--- src/rtl/event_encoder.sv ---
// event_encoder: serialises a one-cycle event pulse vector into an AXI4-Stream of event codes.
// Define EVENT_ENCODER_TIMESTAMP_EN to put a 25-bit write-time cycle counter in tdata[31:7].
module event_encoder #(
    parameter int DATA_WIDTH      = 66,
    parameter int FIFO_ADDR_WIDTH = 4
) (
    input  logic                       aclk,
    input  logic                       areset,
    input  logic [DATA_WIDTH-1:0]      din,
    input  logic                       m_axis_tready,
    output logic [31:0]                m_axis_tdata,
    output logic                       m_axis_tvalid,
    output logic                       overflow,
    output logic [FIFO_ADDR_WIDTH:0]   fifo_count
);
    localparam int DEPTH = 2 ** FIFO_ADDR_WIDTH;
    logic [DATA_WIDTH-1:0]      pending, served;
    logic [6:0]                 sel;
    logic [31:0]                word;
    logic [31:0]                mem [DEPTH];
    logic [FIFO_ADDR_WIDTH-1:0] wr_ptr, rd_ptr;
    logic [FIFO_ADDR_WIDTH:0]   count;
    logic                       full, rd, wr;
    assign m_axis_tvalid = count != '0;
    assign full          = count == (FIFO_ADDR_WIDTH+1)'(DEPTH);
    assign rd            = m_axis_tvalid & m_axis_tready;
    assign wr            = |pending && (!full || rd);
    assign served        = wr ? DATA_WIDTH'(1) << sel : '0;
    assign m_axis_tdata  = m_axis_tvalid ? mem[rd_ptr] : '0;
    assign fifo_count    = count;
    // scanning downwards leaves the lowest set index in sel
    always_comb begin
        sel = '0;
        for (int i = DATA_WIDTH - 1; i >= 0; i--)
            if (pending[i]) sel = 7'(i);
    end
`ifdef EVENT_ENCODER_TIMESTAMP_EN
    logic [24:0] ts;
    always_ff @(posedge aclk)
        ts <= areset ? '0 : ts + 25'd1;
    assign word = {ts, sel};
`else
    assign word = {25'd0, sel};
`endif
    always_ff @(posedge aclk) begin
        if (areset) begin
            pending  <= '0;
            wr_ptr   <= '0;
            rd_ptr   <= '0;
            count    <= '0;
            overflow <= 1'b0;
        end else begin
            pending <= (pending & ~served) | din;
            if (|(din & pending & ~served)) overflow <= 1'b1;
            if (wr) wr_ptr <= wr_ptr + FIFO_ADDR_WIDTH'(1);
            if (rd) rd_ptr <= rd_ptr + FIFO_ADDR_WIDTH'(1);
            count <= count + (FIFO_ADDR_WIDTH+1)'(wr) - (FIFO_ADDR_WIDTH+1)'(rd);
        end
    end
    always_ff @(posedge aclk)
        if (wr) mem[wr_ptr] <= word;
endmodule

--- config.mk ---
export PLATFORM = ihp-sg13g2
export DESIGN_NAME = event_encoder
export DESIGN_NICKNAME = d
export VERILOG_FILES = /design/src/rtl/event_encoder.sv
export SDC_FILE = /design/constraint.sdc
export NUM_CORES = 1
export LEC_CHECK = 0
export BUFFER_PORTS_ARGS = -buffer_cell sg13g2_buf_4
export CAP_MARGIN = 20
export CORE_UTILIZATION = 60
export DETAILED_ROUTE_END_ITERATION = 12
export MAX_ROUTING_LAYER = Metal4
export PLACE_DENSITY = 0.86
export SLEW_MARGIN = 25
export SYNTH_ARGS = -nofsm -noshare
export SYNTH_HDL_FRONTEND = slang
export SYNTH_SLANG_ARGS = --single-unit
--- constraint.sdc ---
create_clock -name aclk -period 2.5 [get_ports aclk]
set_input_delay 0.25 -clock aclk [delete_from_list [all_inputs] [get_ports aclk]]
set_output_delay 0.25 -clock aclk [all_outputs]
set_load 0.1 [all_outputs]
==> results of run 1 <==
## state kept, by name (all words and copies together) (netlist names), named ones only
name,count
fifo_count,5
mem,112
overflow,1
pending,66
rd_ptr,4
wr_ptr,4
## power by group through the flow
stage / Clock, mW / Sequential [mW] / Combinational, mW
finish: 2.87 / 4.64 / 1.11
detailed placement: 0 / 4.67 / 1.05
global route: 3.01 / 4.66 / 1.18
global placement: 0 / 4.66 / 1.04
floorplan: 0 / 4.64 / 0.789
CTS: 2.88 / 4.64 / 1.07
## cell type report
type                    instances  area [µm²]  area share
clock inverters                 4        21.8    0.000890
flip-flops and latches        196        9600       0.393
inverters                      35         191     0.00779
clock buffers                  49        1500      0.0615
repair buffers                211        2190      0.0894
multi-input cells             886        9350       0.382
tie cells                     221        1600      0.0656
## routing by layer
metal	part of all wire	GRT usage	vias to the layer above
Metal1	-	-	4974
Metal2	0.49	0.332	4718
Metal3	0.39	0.179	778
Metal4	0.12	0.0195	0
Metal5	0	-	-
## cell families (layout without fill, tap and decap cells)
group                     Yosys count  in the layout  share of synthesized area
xor gates and xnor gates           11             11                    0.00782
other                               2            221                   0.000711
DFF                               196            196                      0.471
and+or+nand+nor                   526            526                      0.224
buffers and inverters             175            299                     0.0745
AOI/OAI and AO/OA                 281            281                      0.131
muxes                              68             68                     0.0918
## worst reg2reg max path, delay by kind of cell, from the launching register on
family | cells | stage delay (ps)
and+or+nand+nor | 6 | 1180
DFF | 1 | 200
buffers and inverters | 2 | 220
AOI/OAI and AO/OA | 5 | 750
## cell usage in the layout, fill, tap and decap left out, types with 10 or more instances in the layout
| cell type | n |
|---|---|
| inv_1 | 39 |
| mux2_1 | 36 |
| mux4_1 | 32 |
| buf_1 | 105 |
| buf_4 | 85 |
| or2_1 | 11 |
| nor3_1 | 17 |
| buf_16 | 16 |
| buf_8 | 33 |
| tielo | 25 |
| nand2_1 | 165 |
| nand4_1 | 17 |
| nor4_1 | 13 |
| and2_1 | 25 |
| nor2b_1 | 21 |
| a21oi_1 | 119 |
| dfrbpq_1 | 196 |
| a22oi_1 | 24 |
| tiehi | 196 |
| a21o_1 | 10 |
| nand2b_1 | 18 |
| o21ai_1 | 119 |
| nor4_2 | 18 |
| nor2_1 | 134 |
| nand3_1 | 54 |
| buf_2 | 21 |
## per-stage QoR
stage / util / total power [mW] / cells / setup TNS [ps]
2_1_floorplan: - / 5.42 / 1478 / 0
3_3_place_gp: 0.680 / 5.70 / 1529 / -122
3_5_place_dp: 0.680 / 5.73 / 1529 / -92.0
4_1_cts: 0.726 / 8.58 / 1582 / 0
5_1_grt: 0.733 / 8.85 / 1602 / -9.97
6_report: 0.733 / 8.62 / 1602 / 0
## cell usage after synthesis (all sizes together), types with 26 or more instances
| cell | n | area (µm²) |
|---|---|---|
| inv | 35 | 191 |
| nor2 | 138 | 1010 |
| dfrbpq | 196 | 9600 |
| a21oi | 122 | 1120 |
| nand2 | 168 | 1230 |
| o21ai | 119 | 1080 |
| mux4 | 32 | 1220 |
| buf | 139 | 1320 |
| mux2 | 36 | 653 |
| and2 | 26 | 236 |
| nor4 | 31 | 468 |
| nand3 | 54 | 490 |
## timing repair
| item | 4_1_cts | 5_1_grt |
|---|---|---|
| gates cloned | 0 | 0 |
| setup buffers | 0 | 20 |
| gates resized for setup | 1 | 11 |
| setup endpoints to repair | 1 | 20 |
| pin swaps | 1 | 12 |
## worst min-delay path by stage
stage	end	startpoint
final	pending[9]	din[9]
after global routing	pending[12]	din[12]
after CTS	pending[9]	din[9]
after detailed placement	mem[2][3]	mem[2][3]
after global placement	mem[0][3]	mem[0][3]
after floorplan	mem[11][0]	mem[11][0]
==> run_results.csv, run 1 <==
group,metric,value,unit
status,violations,"max-fanout violations",
worst_setup_path,cp-endpoint,"overflow",
detailed_routing,vias,10500,
timing,tightest_slew,528,ps
grt,grt_pass1_vias,10200,
floorplan,rows,48,
power_and_ir_drop,seqPwrFrac,0.539,
worst_setup_path,crit_required,2750,ps
worst_setup_path,worstSetupEndpointType,"register",
floorplan,core,33400,µm²
timing,final.min_clock_period,2450,ps
synthesis,synth-seq-cells,196,
detailed_routing,drt-initial-drc-count,1040,
final_layout,drive_gt1_frac,0.118,
clocking,clk_latency,380,ps
worst_setup_path,critical_path_class,"register to register",
grt,antenna_found_initial,0,
timing,setup_viol,0,
timing,timing.fmax,409,MHz
placed_design,hpwl,36900,µm
clocking,htree_levels,5,
power_and_ir_drop,ir_drop,6.02,mV
synthesis,avgSynthCellArea,16.2,µm²
grt,grt_max_degree,17,
timing,slew-limit-headroom,0.789,
worst_setup_path,cpMaxStageDelayCell,"and4_1",
timing,drv_fanout,1,
synthesis,yosysWarnings,1,
clocking,cts_buffers,49,
worst_hold_path,worstHoldPathType,"input port to register",
power_and_ir_drop,p_sw,1.79,mW
final_layout,finish.net_count,1669,
detailed_routing,viasPerCell,6.54,
worst_setup_path,critPathTopFamily,"simple AND/OR/NAND/NOR gates",
final_layout,antenna_cells,0,
detailed_routing,drc,0,
timing,hold_slack,37.9,ps
floorplan,die_h,219,µm
timing,timing.final.ws_setup,52.6,ps
power_and_ir_drop,pwr_density_cell,352,nW/µm²
detailed_routing,wl_per_cell,29.4,µm
placed_design,gp_congestion,0.806,
detailed_routing,dr.pass1.iters,5,
detailed_routing,dr_wl_metal4,5470,µm
worst_setup_path,worstSetupPathDepth,13,
detailed_routing,metal2_length,23000,µm
timing,fin_skew,9.26,ps
worst_setup_path,critical_path.cell_chain,"buf_1, nor4_2, and4_1, o21ai_1, a221oi_1, o21ai_1, buf_4, nor4_2, a21oi_1, nor4_1, nand4_1, nor4_2, a21oi_2",
clocking,cts_buffer_depth,3,
worst_setup_path,crit_path_start,"pending[42]",
timing,hold_viol,0,
worst_setup_path,r2r_slack,50,ps
worst_setup_path,r2r_cells,13,
detailed_routing,finalWirelength,47000,µm
detailed_routing,detail-route-antenna-nets,0,
synthesis,yosysSeqAreaShare,0.471,
floorplan,tap_cells,0,
floorplan,start_util,0.612,
grt,gr-total-overflow,0,
grt,track_usage,0.177,
final_layout,final_cell_area,24500,µm²
clocking,cts_hold_buf,0,
worst_setup_path,r2r-start,"pending[42]",
power_and_ir_drop,p_sw_frac,0.208,
synthesis,syn-instance-count,1259,
power_and_ir_drop,power_frac_comb,0.129,
worst_setup_path,critPathBufInv,2,
clocking,clock_sinks,196,
timing,min_period_over_period,0.979,
final_layout,nFillCells,1457,
worst_setup_path,cp.arrival,2700,ps
worst_setup_path,critPathMaxFanout,4,
placed_design,portBuffers,82,
worst_hold_path,hold_depth,3,
detailed_routing,wl_metal3,18500,µm
floorplan,die_x,219,µm
synthesis,synthesis.area,20400,µm²
power_and_ir_drop,p_leak,710,nW
power_and_ir_drop,p_clk_frac,0.332,
clocking,clk_pin_slew,30,ps
power_and_ir_drop,p_int,6.83,mW
timing,slew_violations,0,
synthesis,synth_flop_cell,"dfrbpq_1",
worst_setup_path,start_kind,"register",
floorplan,die-area,48100,µm²
grt,grt_pass1_wl,71200,µm
clocking,cts_tree,"done",
floorplan,boundaryPins,108,
worst_setup_path,critical_path.max_stage_delay,260,ps
final_layout,syn_to_final_growth,19.9,%
placed_design,dpl_cell_area,22700,µm²
synthesis,yosysUniqueCellTypes,39,
worst_setup_path,crit_top_cell,"nor4_2",
worst_setup_path,reg2reg_to,"overflow",
placed_design,pre_cts_ws,-92.0,ps
job,cap_violations,0,
status,status,"finished with violations",
clocking,root_buffer,"buf_8",
(Power assumes the default switching activity.)
==> inputs of run 2 (changes only) <==
CORE_UTILIZATION = 50   (was 60)
PLACE_DENSITY = 0.74   (was 0.86)
==> run 2 against run 1 <==
  * The run still ends with max-fanout violations unresolved
  * First-iteration DRC count decreased by 15%
  * Via count fell by 1.5%
  * Routed wire length up 1.5%
  * Power is 0.65% higher
  * Non-clock buffer count rose by 34
  * Global-route usage fell by 2.5 points
  * Worst setup slack improved by 20 ps
  * Final cell count increased by 2.1%
  * Clock power about the same
  * Critical path type unchanged
  * Largest power group unchanged
  * Highest routed layer unchanged
==> run_results.csv, run 2 (synthesis gave the netlist of run 1 again) <==
group,metric,value,unit
worst_setup_path,critical_path_class,"register to register",
worst_setup_path,start_kind,"register",
floorplan,die-area,56200,µm²
timing,final.setup.tns,0,ps
timing,setup_viol,0,
detailed_routing,wl_metal3,20400,µm
detailed_routing,viasPerCell,6.30,
worst_setup_path,critPathMaxFanout,6,
detailed_routing,detail-route-antenna-nets,0,
placed_design,gp_congestion,0.800,
floorplan,tap_cells,0,
worst_setup_path,critical_path.max_stage_delay,340,ps
detailed_routing,vias,10300,
worst_setup_path,critical_path.cell_chain,"nor4_1, and2_1, buf_1, nand2b_1, a221oi_1, buf_1, nor2_1, nor2_1, buf_1, nand3_1, a22oi_1, nand4_1, nor4_2, a21oi_2",
power_and_ir_drop,p_clk_frac,0.332,
timing,fin_skew,21.7,ps
placed_design,pre_cts_ws,34.9,ps
floorplan,die_x,237,µm
power_and_ir_drop,power_frac_comb,0.132,
power_and_ir_drop,seqPwrFrac,0.536,
final_layout,drive_gt1_frac,0.114,
placed_design,portBuffers,82,
grt,antenna_found_initial,0,
grt,track_usage,0.152,
detailed_routing,drt-initial-drc-count,889,
clocking,cts_buffer_depth,3,
detailed_routing,drc,0,
clocking,cts_buffers,49,
detailed_routing,finalWirelength,47700,µm
worst_setup_path,cp.arrival,2670,ps
detailed_routing,dr_wl_metal4,4640,µm
detailed_routing,metal2_length,22700,µm
timing,final.min_clock_period,2430,ps
status,violations,"max-fanout violations",
grt,grt_max_degree,17,
final_layout,finish.net_count,1703,
placed_design,hpwl,38000,µm
clocking,cts_tree,"done",
clocking,clock_sinks,196,
detailed_routing,dr.pass1.iters,4,
timing,tightest_slew,423,ps
final_layout,largest_reg_flops,112,
power_and_ir_drop,pwr_density_cell,348,nW/µm²
worst_setup_path,cpMaxStageDelayCell,"nor4_1",
final_layout,final_cell_area,24900,µm²
final_layout,final_core_util,0.618,
grt,grt_pass1_vias,10100,
detailed_routing,wl_per_cell,29.2,µm
worst_setup_path,worstSetupEndpointType,"register",
status,status,"finished with violations",
floorplan,start_util,0.505,
clocking,clk_latency,380,ps
final_layout,antenna_cells,0,
final_layout,layout_common_cells,"196 x tiehi, 195 x dfrbpq_1, 165 x nand2_1",
worst_setup_path,critPathBufInv,3,
timing,slew-limit-headroom,0.831,
clocking,htree_levels,5,
final_layout,top_register,"mem",
floorplan,die_h,237,µm
placed_design,dpl_cell_area,22700,µm²
worst_setup_path,crit_top_cell,"buf_1",
power_and_ir_drop,p_int,6.86,mW
job,cap_violations,0,
floorplan,rows,53,
worst_setup_path,critPathTopFamily,"simple AND/OR/NAND/NOR gates",
clocking,root_buffer,"buf_8",
grt,gr-total-overflow,0,
final_layout,syn_to_final_growth,22.2,%
timing,hold_viol,0,
timing,slew_violations,0,
grt,grt_pass1_wl,71100,µm
power_and_ir_drop,p_sw_frac,0.209,
timing,timing.final.ws_setup,72.2,ps
floorplan,boundaryPins,108,
floorplan,core,40400,µm²
power_and_ir_drop,ir_drop,21.3,mV
worst_setup_path,crit_required,2740,ps
timing,timing.fmax,412,MHz
power_and_ir_drop,p_leak,1120,nW
timing,drv_fanout,1,
timing,min_period_over_period,0.971,
clocking,clk_pin_slew,30,ps
power_and_ir_drop,p_sw,1.81,mW
final_layout,mostFrequentLayoutCell,"tiehi",
worst_hold_path,worstHoldPathType,"input port to register",
run 2: changes by cell type in the layout (fill, tap and decap cells not counted), sizes merged:
cell | before | now
buf | 260 | 273
dlygate4sd3 | 0 | 21
run 2: per-stage QoR:
stage | instances | total power, mW | hold WS (ps)
3_3_place_gp | 1533 | 5.73 | 271
3_5_place_dp | 1533 | 5.75 | 275
4_1_cts | 1586 | 8.63 | 20.6
5_1_grt | 1636 | 8.93 | 5.67
6_report | 1636 | 8.68 | 46.6
2_1_floorplan | 1478 | 5.42 | 262
run 2: timing repair:
item                       CTS  global route
setup endpoints to repair    0            11
hold buffers                 0            21
setup buffers                0            29
gates resized for setup      0            12
hold endpoints to repair     0            21
run 2: final timing paths:
path / start / end / slack [ps] / cells past startpoint
min reg2reg: mem[15][0] / mem[15][0] / 280 / 2
min: din[13] / pending[13] / 50 / 3
max reg2reg: pending[13] / overflow / 70 / 14
max: pending[13] / overflow / 70 / 14
run 2: worst reg2reg max path: stages, from the launching register on:
cell	delay, ps
dfrbpq_1	220
nor4_1	340
and2_1	170
buf_1	130
nand2b_1	90
a221oi_1	130
buf_1	120
nor2_1	50
nor2_1	160
buf_1	130
nand3_1	170
a22oi_1	120
nand4_1	200
nor4_2	170
a21oi_2	90
run 2: cell type report:
cell class	instances	area (µm²)
clock buffers	49	1500
fillers	2053	15400
inverters	35	191
flip-flops and latches	196	9600
tie cells	221	1600
clock inverters	4	21.8
repair buffers	245	2650
multi-input cells	886	9360
run 2: per-layer routing:
layer,vias to the layer above,share of wire,track usage
Metal1,5034,-,-
Metal2,4703,0.48,0.265
Metal4,0,0.097,0.0152
Metal5,-,0,-
Metal3,577,0.43,0.172
run 2: power by group through the flow:
stage | sequential, mW | clock, mW | combinational [mW]
floorplan | 4.64 | 0 | 0.789
global placement | 4.67 | 0 | 1.06
detailed placement | 4.68 | 0 | 1.07
CTS | 4.64 | 2.91 | 1.08
global route | 4.66 | 3.04 | 1.23
finish | 4.65 | 2.88 | 1.15
